===== src/rtl/his_pkg.sv =====
// Shared definitions for the histogram acquisition scheduler: default
// geometry taken from the SiFH parameter set, the no-hit code and the FSM states.
package his_pkg;

  localparam int HIS_NP           = 10;
  localparam int HIS_PIXEL_NUM    = 3;
  localparam int HIS_HITS_PER_PIX = 2;
  localparam int HIS_ACQ_NUM      = 2;

  localparam logic [HIS_NP-1:0] NOHIT = '1;

  typedef enum logic [1:0] {
    S_IDLE,
    S_COLLECT,
    S_GAP,
    S_DONE
  } sched_state_e;

  // Counter width that stays at least one bit for degenerate sizes.
  function automatic int cnt_w(input int n);
    return (n <= 2) ? 1 : $clog2(n);
  endfunction

endpackage


===== src/rtl/slot_counter.sv =====
// Nested hit / pixel / acquisition slot pointer. Advances one slot per pulse
// and flags the last slot of an acquisition and the last acquisition.
module slot_counter
  import his_pkg::*;
#(
  parameter int  PIXEL_NUM    = HIS_PIXEL_NUM,
  parameter int  HITS_PER_PIX = HIS_HITS_PER_PIX,
  parameter int  ACQ_NUM      = HIS_ACQ_NUM,
  localparam int PW           = cnt_w(PIXEL_NUM),
  localparam int AW           = $clog2(ACQ_NUM + 1)
) (
  input  logic          clk,
  input  logic          res,
  input  logic          clear,
  input  logic          advance,
  output logic [PW-1:0] pix_cnt,
  output logic [AW-1:0] acq_cnt,
  output logic          acq_wrap,
  output logic          last_acq
);

  localparam int HW = cnt_w(HITS_PER_PIX);
  localparam logic [HW-1:0] HIT_LAST = HW'(HITS_PER_PIX - 1);
  localparam logic [PW-1:0] PIX_LAST = PW'(PIXEL_NUM - 1);
  localparam logic [AW-1:0] ACQ_LAST = AW'(ACQ_NUM - 1);
  localparam logic [AW-1:0] ACQ_MAX  = AW'(ACQ_NUM);

  logic [HW-1:0] hit_q, hit_d;
  logic [PW-1:0] pix_q, pix_d;
  logic [AW-1:0] acq_q, acq_d;
  logic          hit_wrap, pix_wrap;

  assign hit_wrap = (hit_q == HIT_LAST);
  assign pix_wrap = (pix_q == PIX_LAST);

  // NOTE: every combinational output gets a default first so no path can infer a latch.
  always_comb begin
    hit_d = hit_q;
    pix_d = pix_q;
    acq_d = acq_q;
    if (clear) begin
      hit_d = '0;
      pix_d = '0;
      acq_d = '0;
    end else if (advance) begin
      if (!hit_wrap) begin
        hit_d = hit_q + HW'(1);
      end else begin
        hit_d = '0;
        if (!pix_wrap) begin
          pix_d = pix_q + PW'(1);
        end else begin
          pix_d = '0;
          if (acq_q != ACQ_MAX) acq_d = acq_q + AW'(1);
        end
      end
    end
  end

  // NOTE: state registers use non-blocking assignments so all flops update together.
  always_ff @(posedge clk) begin
    if (res) begin
      hit_q <= '0;
      pix_q <= '0;
      acq_q <= '0;
    end else begin
      hit_q <= hit_d;
      pix_q <= pix_d;
      acq_q <= acq_d;
    end
  end

  assign pix_cnt  = pix_q;
  assign acq_cnt  = acq_q;
  assign acq_wrap = hit_wrap && pix_wrap;
  assign last_acq = (acq_q == ACQ_LAST);

endmodule


===== src/rtl/his_acq_scheduler.sv =====
// Interleaves per-pixel TDC samples into the wrEn/data stream of the histogram
// builder, substituting NOHIT for silent slots and pacing acquisitions with a gap.
module his_acq_scheduler
  import his_pkg::*;
#(
  parameter int  NP           = HIS_NP,
  parameter int  PIXEL_NUM    = HIS_PIXEL_NUM,
  parameter int  HITS_PER_PIX = HIS_HITS_PER_PIX,
  parameter int  ACQ_NUM      = HIS_ACQ_NUM,
  parameter int  TIMEOUT      = 64,
  parameter int  GAP_CYC      = 4,
  localparam int AW           = $clog2(ACQ_NUM + 1)
) (
  input  logic                    clk,
  input  logic                    res,
  input  logic                    start,
  input  logic                    abort,
  input  logic [PIXEL_NUM-1:0]    pix_valid,
  input  logic [PIXEL_NUM*NP-1:0] pix_data,
  output logic [PIXEL_NUM-1:0]    pix_ready,
  output logic                    wrEn,
  output logic [NP-1:0]           data,
  output logic [AW-1:0]           acq_idx,
  output logic                    busy,
  output logic                    done
);

  localparam int PW = cnt_w(PIXEL_NUM);
  localparam int TW = $clog2(TIMEOUT);
  localparam int GW = cnt_w(GAP_CYC);
  localparam logic [NP-1:0] NOHIT_CODE = '1;
  localparam logic [TW-1:0] TMO_LAST   = TW'(TIMEOUT - 1);
  localparam logic [GW-1:0] GAP_LAST   = GW'(GAP_CYC - 1);

  sched_state_e  state_q, state_d;
  logic [TW-1:0] tmo_q, tmo_d;
  logic [GW-1:0] gap_q, gap_d;
  logic          wr_en_q, wr_en_d;
  logic [NP-1:0] data_q, data_d;
  logic          done_q, done_d;

  logic [PW-1:0] pix_cnt;
  logic [AW-1:0] acq_cnt;
  logic          acq_wrap, last_acq, cnt_clear;
  logic          sel_valid, accept, tmo_hit, advance;
  logic [NP-1:0] sel_code;

  slot_counter #(
    .PIXEL_NUM   (PIXEL_NUM),
    .HITS_PER_PIX(HITS_PER_PIX),
    .ACQ_NUM     (ACQ_NUM)
  ) u_slot (
    .clk     (clk),
    .res     (res),
    .clear   (cnt_clear),
    .advance (advance),
    .pix_cnt (pix_cnt),
    .acq_cnt (acq_cnt),
    .acq_wrap(acq_wrap),
    .last_acq(last_acq)
  );

  // Ready depends only on state and pointer, never on the pixel's valid.
  always_comb begin
    sel_valid = 1'b0;
    sel_code  = '0;
    pix_ready = '0;
    for (int i = 0; i < PIXEL_NUM; i++) begin
      if (pix_cnt == PW'(i)) begin
        sel_valid    = pix_valid[i];
        sel_code     = pix_data[i*NP +: NP];
        pix_ready[i] = (state_q == S_COLLECT) && !res;
      end
    end
  end

  assign accept  = (state_q == S_COLLECT) && sel_valid && !res && !abort;
  assign tmo_hit = (state_q == S_COLLECT) && (tmo_q == TMO_LAST) && !abort;
  assign advance = accept || tmo_hit;

  always_comb begin
    state_d   = state_q;
    tmo_d     = tmo_q;
    gap_d     = gap_q;
    wr_en_d   = 1'b0;
    data_d    = data_q;
    done_d    = 1'b0;
    cnt_clear = 1'b0;
    case (state_q)
      S_IDLE, S_DONE: begin
        if (start && !abort) begin
          state_d   = S_COLLECT;
          tmo_d     = '0;
          cnt_clear = 1'b1;
        end
      end
      S_COLLECT: begin
        if (advance) begin
          wr_en_d = 1'b1;
          // Real data wins over a timeout in the same cycle; NOHIT is reserved.
          if (accept) data_d = (sel_code == NOHIT_CODE) ? NOHIT_CODE - NP'(1) : sel_code;
          else        data_d = NOHIT_CODE;
          tmo_d = '0;
          if (acq_wrap) begin
            if (last_acq) begin
              state_d = S_DONE;
              done_d  = 1'b1;
            end else begin
              state_d = S_GAP;
              gap_d   = '0;
            end
          end
        end else if (tmo_q != TMO_LAST) begin
          tmo_d = tmo_q + TW'(1);
        end
      end
      S_GAP: begin
        if (gap_q == GAP_LAST) state_d = S_COLLECT;
        else                   gap_d   = gap_q + GW'(1);
      end
    endcase
    if (abort) begin
      state_d = S_IDLE;
      wr_en_d = 1'b0;
      done_d  = 1'b0;
    end
  end

  always_ff @(posedge clk) begin
    if (res) begin
      state_q <= S_IDLE;
      tmo_q   <= '0;
      gap_q   <= '0;
      wr_en_q <= 1'b0;
      data_q  <= '0;
      done_q  <= 1'b0;
    end else begin
      state_q <= state_d;
      tmo_q   <= tmo_d;
      gap_q   <= gap_d;
      wr_en_q <= wr_en_d;
      data_q  <= data_d;
      done_q  <= done_d;
    end
  end

  assign wrEn    = wr_en_q;
  assign data    = data_q;
  assign done    = done_q;
  assign acq_idx = acq_cnt;
  assign busy    = (state_q == S_COLLECT) || (state_q == S_GAP);

endmodule

===== config.mk =====
export PLATFORM = asap7
export DESIGN_NAME = his_acq_scheduler
export DESIGN_NICKNAME = d
export VERILOG_FILES = /design/src/rtl/his_pkg.sv /design/src/rtl/slot_counter.sv /design/src/rtl/his_acq_scheduler.sv
export SDC_FILE = /design/constraint.sdc
export NUM_CORES = 1
export LEC_CHECK = 0
export ABC_AREA = 1
export ABC_CLOCK_PERIOD_IN_PS = 271
export BUFFER_PORTS_ARGS = -buffer_cell BUFx2_ASAP7_75t_R
export CAP_MARGIN = 0
export CORE_UTILIZATION = 40
export CORNER = BC
export CTS_BUF_LIST = BUFx4_ASAP7_75t_R
export DETAILED_ROUTE_END_ITERATION = 8
export PLACE_DENSITY = 0.74
export SYNTH_ARGS = -nofsm -noshare
export SYNTH_HDL_FRONTEND = slang
export SYNTH_HIERARCHICAL = 1
export SYNTH_MINIMUM_KEEP_SIZE = 0
export SYNTH_SLANG_ARGS = --single-unit

===== constraint.sdc =====
# times in ps, capacitances in fF
create_clock -name clk -period 271 [get_ports clk]
set_input_delay 13.55 -clock clk [delete_from_list [all_inputs] [get_ports clk]]
set_output_delay 13.55 -clock clk [all_outputs]
set_load 1 [all_outputs]

==> results of run 1 <==
[metrics by stage]
stage | cell area, sq um | std cells | util | power [mW] | setup WS, ps
after detailed placement | 32.3 | 328 | 0.489 | 0.204 | 29.9
after global placement | 32.3 | 328 | 0.489 | 0.204 | 35.4
after floorplan | 27.0 | 218 | - | 0.189 | 42.5
final | 33.1 | 338 | 0.502 | 0.279 | 34.1
after global routing | 33.1 | 338 | 0.502 | 0.285 | 22.5
after CTS | 33.1 | 338 | 0.502 | 0.280 | 34.3
[cells by family (layout without fill, tap and decap cells)]
group / after synthesis / count (layout) / share of synthesized area
AO/OA/AOI/OAI: 59 / 59 / 0.267
XOR/XNOR: 4 / 4 / 0.0243
buffers and inverters: 47 / 107 / 0.103
flip-flops: 27 / 27 / 0.292
AND/OR/NAND/NOR: 81 / 81 / 0.315
[worst max path at each step]
stage                                               from                        endpoint  slack [ps]  depth (start not counted)
final                     u_slot/pix_cnt[1]$_SDFFE_PP0P_  u_slot/pix_cnt[0]$_SDFFE_PP0P_          34                         12
after global placement    u_slot/pix_cnt[1]$_SDFFE_PP0P_  u_slot/pix_cnt[0]$_SDFFE_PP0P_          35                         12
after detailed placement  u_slot/pix_cnt[1]$_SDFFE_PP0P_  u_slot/pix_cnt[0]$_SDFFE_PP0P_          30                         12
after CTS                 u_slot/pix_cnt[1]$_SDFFE_PP0P_  u_slot/pix_cnt[0]$_SDFFE_PP0P_          34                         12
after global routing      u_slot/pix_cnt[1]$_SDFFE_PP0P_  u_slot/pix_cnt[0]$_SDFFE_PP0P_          23                         12
after floorplan           u_slot/pix_cnt[1]$_SDFFE_PP0P_  u_slot/pix_cnt[0]$_SDFFE_PP0P_          43                         12
[critical path: stages (launching register included)]
cell and delay (ps):
DFFHQNx1 57, INVx3 13, INVx1 16, NOR2x1 13, NAND2x1 11, NAND2x1 8, OAI21x1 27, NAND2x2 23
INVx2 15, NOR2x2 12, NOR2x1 13, NAND2x1 10, OAI21x1 6
[per-layer routing]
layer | GRT usage | vias to the layer above | wire length [um]
M6 | 0 | 0 | 0
M1 | - | 823 | -
M2 | 0.133 | 950 | 198
M7 | 0 | - | 0
M3 | 0.121 | 87 | 221
M5 | 0.0259 | 0 | 32
M4 | 0.0160 | 39 | 30
[Yosys cell counts (6+ instances only)]
cell | number | share of area
NAND3x1 | 8 | 0.048
AOI221x1 | 7 | 0.053
INVx1 | 30 | 0.049
DFFHQNx1 | 27 | 0.29
AND2x2 | 7 | 0.023
OA21x2 | 12 | 0.045
AND3x1 | 6 | 0.019
OAI21x1 | 10 | 0.043
AOI21x1 | 15 | 0.065
AO21x1 | 9 | 0.029
NOR2x1 | 12 | 0.039
NAND2x1 | 35 | 0.11
[layout make-up]
cell class / count / area share
Multi-Input combinational cell: 144 / 0.494
Tap cell: 60 / 0.0528
Timing Repair Buffer: 63 / 0.140
Clock inverter: 1 / 0.00264
Clock buffer: 3 / 0.00924
Inverter: 40 / 0.0638
Sequential cell: 27 / 0.238
[registers in the layout, indices dropped and copies added (netlist names)]
name and count:
data 10, tmo_q 6, gap_q 2, state_q 2, u_slot/acq_cnt 2, u_slot/pix_cnt 2
done 1, u_slot/hit_q 1, wrEn 1
[layout by cell type, fill, tap and decap left out, drive strengths merged]
cell type   n
OA211       1
AND2        7
AOI211      1
BUF        66
AND4        2
AND3        6
AO22        2
OR2         2
AO21        9
OA21       12
OR3         1
NOR3        2
XOR2        4
AOI221      7
DFFHQN     27
AOI22       2
INV        41
OAI21      10
AOI21      15
NAND2      37
NOR2       15
NAND3       9
[report_power, final]
part           internal, mW  leakage [nW]  switching (mW)
sequential            0.151          4.45         0.00157
clock                0.0293         0.294          0.0499
combinational        0.0233          15.4          0.0236
total                 0.204          20.1          0.0751
==> results.ini, run 1 <==
[worst_hold_path]
min_to = data[4]$_SDFFE_PP0P_
hold_depth = 4
hold_start = pix_data[14]
hold_class = in -> reg

[yosys]
syn_inst = 218
synth-seq-cells = 27
ys_warn_count = 33
synth-main-ff-cell = DFFHQNx1
yosysSeqAreaShare = 0.292
synth_nets = 255
synth.avg_cell_area_sq_um = 0.124
synth_cell_types = 33
synthArstFlopShare = 0
synth_area_sq_um = 27.0

[drt]
vias_per_cell = 5.62
drc = 0
ant_nets = 0
routed-via-count = 1899
drt_iter0_markers = 18
wl_um = 483
dr.pass1.iters = 3
wire_per_inst_um = 1.43

[clock_tree]
numCtsBuffers = 3
ctsHoldBuffers = 6
post-cts-setup-buffer-count = 0
cts_resized = 0
path_clk_slew_ps = 23
cts.htree.levels = 1
clk_path_buf_depth = 2
clockRootBuffer = BUFx4
cts_tree = built
worstSkewPairLatency_ps = 41
clock-sinks = 27

[critical_path]
crit_type = reg -> reg
critical_path_arrival_ps = 269
reg2reg_slack_ps = 34
rr_endpoint = u_slot/pix_cnt[0]$_SDFFE_PP0P_
crit_fanout = 9
endpoint_kind = flip-flop
reg2reg_depth = 12
required_ps = 303
r2r_start = u_slot/pix_cnt[1]$_SDFFE_PP0P_
start_kind = flip-flop

[sta]
fin_crit_sh = 0.874
finalSetupViolCount = 0
rsz0062_at_grt = no
slew_headroom = 0.800
fin_skew_ps = 2.59
drv_slew = 0
finalSetupTns_ps = 0
period_needed_ps = 237
hold_viol = 0
fmaxAchievable_mhz = 4220
hold_slack_ps = 1.70
max_slew.worst_pin.slew_ps = 64.1

[cells_and_area]
drive_above_1_share = 0.399
area_growth_pct = 22.7
multi_input_area_sq_um = 16.4
antenna_cells = 0
fillerInstances = 354
seqCellArea_sq_um = 7.87
finalNetCount = 316

[global_routing]
grt_max_degree = 17
grt-ovfl-total = 0
gr-usage-all-layers = 0.0607
grt_pass1_wl_um = 813
grt_pass1_vias = 1931

[pwr]
p_per_area_nw_per_um2 = 8420
p_leak_nw = 20.1
ir_drop_v = 0.00284

[floorplanning]
ios = 55
die_area_sq_um = 104
start_util = 0.409
die_y_um = 10.2
die_x_um = 10.2
num_rows = 30
core-area_sq_um = 66.0

[run]
cap_viol_max_count = 0

[status]
status = finished, final reports clean

[place]
dpl.hpwl_um = 410
numPortBuffers = 54
gp_congestion = 0.513

Note: power is estimated with default switching activity, not from simulation.
==> run 2: changes to the inputs <==
CORE_UTILIZATION = 35   (was 40)
PLACE_DENSITY = 0.68   (was 0.74)
REMOVE_ABC_BUFFERS = 1   (was not set)
==> run 2 against run 1 <==
Against the previous run:
- non-clock buffer count up 1
- clock-buffer cell count up 1
- final area up 0.66%
- worst setup slack better by 12 ps
- utilization down 6.0 points
- via count up 4.8%
- sequential power about the same
- critical endpoint unchanged
- largest cell class unchanged
==> results.ini, run 2 (synthesis gave the netlist of run 1 again) <==
[pwr]
p_leak_nw = 20.3  ; was 20.1 nW
ir_drop_v = 0.00214  ; was 0.00284 V
clkPwrFrac = 0.289  ; was 0.284
p_per_area_nw_per_um2 = 8430  ; was 8420 nW/um^2
p_sw_mw = 0.0710  ; was 0.0751 mW
p_sw_frac = 0.253  ; was 0.269
seqPwrFrac = 0.543  ; was 0.547
p_int_mw = 0.210  ; was 0.204 mW
power_frac_comb = 0.168  ; about the same

[cells_and_area]
final_cell_mix = BUFx2, NAND2x1, INVx1  ; unchanged
drive_above_1_share = 0.401  ; was 0.399
area_growth_pct = 23.5  ; was 22.7%
antenna_cells = 0  ; unchanged
largest_register_ffs = 10  ; unchanged
finalNetCount = 317  ; was 316
final_common_cell = BUFx2  ; unchanged
stdcell_count = 343  ; was 338

[clock_tree]
cts_tree = built  ; unchanged
clockRootBuffer = BUFx4  ; unchanged
clk_path_buf_depth = 2  ; unchanged
cts.htree.levels = 1  ; unchanged
numCtsBuffers = 3  ; unchanged
clock-sinks = 27  ; unchanged
worstSkewPairLatency_ps = 41  ; about the same
path_clk_slew_ps = 21  ; was 23 ps

[critical_path]
rr_endpoint = u_slot/pix_cnt[0]$_SDFFE_PP0P_  ; unchanged
endpoint_kind = flip-flop  ; unchanged
crit_fanout = 9  ; unchanged
r2r_start = tmo_q[0]$_SDFFE_PP0P_  ; was u_slot/pix_cnt[1]$_SDFFE_PP0P_
start_kind = flip-flop  ; unchanged
reg2reg_slack_ps = 46  ; was 34 ps
required_ps = 304  ; was 303 ps
critical_path_arrival_ps = 258  ; was 269 ps
reg2reg_depth = 10  ; was 12
crit_type = reg -> reg  ; unchanged

[worst_hold_path]
hold_class = in -> reg  ; unchanged
min_to = data[4]$_SDFFE_PP0P_  ; unchanged
hold_start = pix_data[14]  ; unchanged
hold_depth = 4  ; unchanged

[sta]
fin_crit_sh = 0.829  ; was 0.874
finalSetupTns_ps = 0  ; unchanged
rsz0062_at_grt = no  ; unchanged
fin_skew_ps = 1.95  ; was 2.59 ps
slew_headroom = 0.801  ; was 0.800
drv_slew = 0  ; unchanged
hold_viol = 0  ; unchanged
period_needed_ps = 225  ; was 237 ps
fin_ws_ps = 46.3  ; was 34.1 ps
finalSetupViolCount = 0  ; unchanged
max_slew.worst_pin.slew_ps = 63.8  ; was 64.1 ps
fmaxAchievable_mhz = 4450  ; was 4220 MHz

[drt]
drt_iter0_markers = 13  ; was 18
wire_per_inst_um = 1.48  ; was 1.43 um
wl_um = 507  ; was 483 um
drc = 0  ; unchanged
vias_per_cell = 5.80  ; was 5.62
dr.pass1.iters = 3  ; unchanged
ant_nets = 0  ; unchanged
routed-via-count = 1990  ; was 1899

[floorplanning]
core-area_sq_um = 75.6  ; was 66.0 sq um
die_y_um = 10.8  ; was 10.2 um
ios = 55  ; unchanged
die_area_sq_um = 116  ; was 104 sq um
num_rows = 32  ; was 30
start_util = 0.357  ; was 0.409
die_x_um = 10.8  ; was 10.2 um

[run]
cap_viol_max_count = 0  ; unchanged

[place]
placed_cells = 333  ; was 328
numPortBuffers = 54  ; unchanged
gp_congestion = 0.523  ; was 0.513
dpl.hpwl_um = 421  ; was 410 um
dp_slack_ps = 43.4  ; was 29.9 ps

[global_routing]
grt_pass1_vias = 1996  ; was 1931
grt-ovfl-total = 0  ; unchanged
grt_pass1_wl_um = 849  ; was 813 um
grt_max_degree = 15  ; was 17
gr-usage-all-layers = 0.0572  ; was 0.0607

[status]
status = finished, final reports clean  ; unchanged

run 2: worst max-delay path, stage by stage, from the launching register on:
cell and delay [ps]:
DFFHQNx1 50, NOR2x1 25, NAND3x2 20, NOR2x1 19, NAND3x1 22, NAND2x2 23
INVx2 15, NOR2x2 12, NOR2x1 13, NAND2x1 10, OAI21x1 6
run 2: how the worst max path moves through the flow:
stage	from	end	slack (ps)	cells past startpoint
2_1_floorplan	u_slot/pix_cnt[1]$_SDFFE_PP0P_	u_slot/pix_cnt[0]$_SDFFE_PP0P_	14	12
3_3_place_gp	tmo_q[0]$_SDFFE_PP0P_	u_slot/hit_q$_SDFFE_PP0P_	47	9
3_5_place_dp	tmo_q[0]$_SDFFE_PP0P_	u_slot/hit_q$_SDFFE_PP0P_	43	9
4_1_cts	tmo_q[0]$_SDFFE_PP0P_	u_slot/hit_q$_SDFFE_PP0P_	46	9
5_1_grt	tmo_q[0]$_SDFFE_PP0P_	u_slot/pix_cnt[0]$_SDFFE_PP0P_	35	10
6_report	tmo_q[0]$_SDFFE_PP0P_	u_slot/pix_cnt[0]$_SDFFE_PP0P_	46	10
run 2: area by class of cell:
cell class | instances | area (sq um)
tap | 64 | 1.87
clock buffer | 4 | 0.408
fill | 410 | 42.2
sequential | 27 | 7.87
inverter | 40 | 2.11
multi-input combinational | 144 | 16.4
timing repair buffer | 64 | 4.72
run 2: stage by stage:
step	hold slack, ps	util	instance area (sq um)	total power, mW
floorplan	8.28	-	26.3	0.186
global placement	39.4	0.430	32.5	0.204
detailed placement	39.8	0.430	32.5	0.204
CTS	2.32	0.441	33.3	0.284
global route	2.34	0.441	33.3	0.290
finish	2.76	0.441	33.3	0.281
run 2: timing repair:
action / CTS / global route
resized for setup: 0 / 0
hold buffers: 6 / 0
setup buffers: 0 / 0
endpoints found under the hold margin: 6 / 0
run 2: per-layer routing:
layer	part of all wire	wire (um)	track usage	up-vias
M6	0	0	0	0
M4	0.073	37	0.0171	39
M3	0.46	231	0.109	86
M2	0.39	200	0.122	1040
M1	-	-	-	825
M7	0	0	0	-
M5	0.075	38	0.0322	0
run 2: power by group through the flow:
| stage | combinational (mW) | sequential, mW | clock (mW) |
|---|---|---|---|
| after global placement | 0.0454 | 0.159 | 0 |
| after global routing | 0.0494 | 0.153 | 0.0881 |
| after detailed placement | 0.0455 | 0.159 | 0 |
| final | 0.0471 | 0.153 | 0.0813 |
| after CTS | 0.0475 | 0.153 | 0.0834 |
| after floorplan | 0.0269 | 0.159 | 0 |
==> run 3: changes to the inputs <==
ABC_CLOCK_PERIOD_IN_PS = 224   (was 271)
clock period = 224 ps   (was 271 ps; I/O delays follow)
==> run 3 against run 2 <==
Against the previous run:
- utilization increased by 0.69 points
- via count increased by 0.35%
- critical path type unchanged
- die area unchanged
- clock skew about the same
- non-clock buffer count increased by 6
- total power increased by 22%
- clock-buffer cell count unchanged
- sequential share of layout area decreased by 0.37 points
==> results.ini, run 3 (synthesis gave the netlist of run 1 again) <==
[sta]
fin_skew_ps = 1.97  ; was 1.95 ps
max_slew.worst_pin.slew_ps = 62.5  ; was 63.8 ps
drv_slew = 0  ; unchanged
hold_viol = 0  ; unchanged
rsz0062_at_grt = no  ; unchanged
fin_crit_sh = 0.934  ; was 0.829
fmaxAchievable_mhz = 4780  ; was 4450 MHz
slew_headroom = 0.805  ; was 0.801
fin_ws_ps = 14.7  ; was 46.3 ps
hold_slack_ps = 0.452  ; was 2.76 ps
finalSetupViolCount = 0  ; unchanged
period_needed_ps = 209  ; was 225 ps

[drt]
routed-via-count = 1997  ; was 1990
drt-m2-wl_um = 191  ; was 200 um
dr.pass1.iters = 4  ; was 3
drc = 0  ; unchanged
ant_nets = 0  ; unchanged
wl_m3_um = 239  ; was 231 um
wire_per_inst_um = 1.47  ; was 1.48 um
route.m4.wl_um = 45  ; was 37 um
vias_per_cell = 5.72  ; was 5.80
wl_um = 514  ; was 507 um
drt_iter0_markers = 29  ; was 13

[cells_and_area]
fin_util = 0.448  ; was 0.441
stdcell_count = 349  ; was 343
finalNetCount = 323  ; was 317
area_growth_pct = 25.4  ; was 23.5%
final_cell_mix = BUFx2, NAND2x1, INVx1  ; unchanged
final_common_cell = BUFx2  ; unchanged
drive_above_1_share = 0.414  ; was 0.401
antenna_cells = 0  ; unchanged
largest_register_ffs = 10  ; unchanged

[critical_path]
required_ps = 255  ; was 304 ps
critical_path_arrival_ps = 241  ; was 258 ps
crit_slowest_cell = DFFHQNx1  ; unchanged
crit_fanout = 6  ; was 9
cp_slowest_stage_delay_ps = 47  ; was 50 ps
endpoint_kind = flip-flop  ; unchanged
crit_top_cell = NOR2x1  ; unchanged
critical_path.cell_chain = NOR2x1, NAND3x2, NOR2x1, NAND3x1, NAND2x2, INVx2, NOR2x2, NOR2x1, NAND2x1, OAI21x1  ; unchanged
crit_type = reg -> reg  ; unchanged
start_kind = flip-flop  ; unchanged
path_buf_inv = 1  ; unchanged
cp_top_family = simple AND/OR/NAND/NOR gates  ; unchanged

[place]
gp_congestion = 0.544  ; was 0.523
dp_slack_ps = 13.4  ; was 43.4 ps
placed_cells = 339  ; was 333
numPortBuffers = 54  ; unchanged
dpl.hpwl_um = 435  ; was 421 um

[clock_tree]
worstSkewPairLatency_ps = 41  ; about the same
clock-sinks = 27  ; unchanged
clk_path_buf_depth = 2  ; unchanged
clockRootBuffer = BUFx4  ; unchanged
cts_resized = 0  ; unchanged
cts_tree = built  ; unchanged
cts.htree.levels = 1  ; unchanged
numCtsBuffers = 3  ; unchanged
path_clk_slew_ps = 21  ; about the same

[floorplanning]
die_y_um = 10.8  ; unchanged
core-area_sq_um = 75.6  ; unchanged
die_area_sq_um = 116  ; unchanged
start_util = 0.357  ; unchanged
ios = 55  ; unchanged
num_rows = 32  ; unchanged
die_x_um = 10.8  ; unchanged

[pwr]
seqPwrFrac = 0.539  ; was 0.543
ir_drop_v = 0.00369  ; was 0.00214 V
p_sw_frac = 0.252  ; was 0.253
power_frac_comb = 0.174  ; was 0.168
clkPwrFrac = 0.286  ; was 0.289
p_per_area_nw_per_um2 = 10100  ; was 8430 nW/um^2
p_sw_mw = 0.0860  ; was 0.0710 mW
p_total_mw = 0.342  ; was 0.281 mW
p_leak_nw = 21.0  ; was 20.3 nW
p_int_mw = 0.256  ; was 0.210 mW

[global_routing]
grt_pass1_vias = 2049  ; was 1996
grt_max_degree = 15  ; unchanged
gr-usage-all-layers = 0.0574  ; was 0.0572
grt_pass1_wl_um = 853  ; was 849 um
grt-ovfl-total = 0  ; unchanged

[run]
cap_viol_max_count = 0  ; unchanged

[status]
status = finished, final reports clean  ; unchanged

[worst_hold_path]
hold_class = in -> reg  ; unchanged

==> run 3: cell types whose count changed in the layout (fill, tap and decap cells not counted) <==
cell,previous run,this run
BUFx3,4,10
==> run 3: timing repair <==
item                      in CTS  in global routing
hold buffers                   6                  0
setup buffers                  0                  0
hold endpoints to repair       8                  0
==> run 3: worst min-delay path: cells and delay by family <==
kind            cells  cell delay, ps
compound gates      2              17
simple gates        1              15
buf+inv             1              11
==> run 3: cell type report <==
type                       count  area (sq um)
sequential                    27          7.87
multi-input combinational    144          16.4
tap                           64          1.87
fill                         414          41.7
inverter                      40          2.11
clock buffer                   4         0.408
timing repair buffer          70          5.25
==> run 3: path summary, 6_finish.rpt <==
check,slack (ps),depth (start not counted),to,startpoint
max,15,10,u_slot/pix_cnt[0]$_SDFFE_PP0P_,tmo_q[1]$_SDFFE_PP0P_
min,0.5,4,data[4]$_SDFFE_PP0P_,pix_data[14]
max reg2reg,15,10,u_slot/pix_cnt[0]$_SDFFE_PP0P_,tmo_q[1]$_SDFFE_PP0P_
min reg2reg,41,1,data[2]$_SDFFE_PP0P_,data[2]$_SDFFE_PP0P_
==> run 3: power by group through the flow <==
| stage | sequential (mW) | combinational (mW) | clock [mW] |
|---|---|---|---|
| 2_1_floorplan | 0.192 | 0.0325 | 0 |
| 3_3_place_gp | 0.192 | 0.0575 | 0 |
| 3_5_place_dp | 0.192 | 0.0576 | 0 |
| 4_1_cts | 0.184 | 0.0600 | 0.0990 |
| 5_1_grt | 0.184 | 0.0623 | 0.104 |
| 6_report | 0.184 | 0.0596 | 0.0978 |
==> run 3: routing by layer <==
layer	vias to the layer above	global-route usage	share of wire
M1	837	-	-
M2	1024	0.119	0.37
M3	96	0.114	0.46
M4	40	0.0210	0.088
M5	0	0.0267	0.074
M6	0	0	0
M7	-	0	0
==> run 3: stage by stage <==
stage	TNS [ps]	area (sq um)
after global placement	0	33.0
after CTS	0	33.9
after detailed placement	0	33.0
final	0	33.9
after floorplan	-344	26.3
after global routing	0	33.9
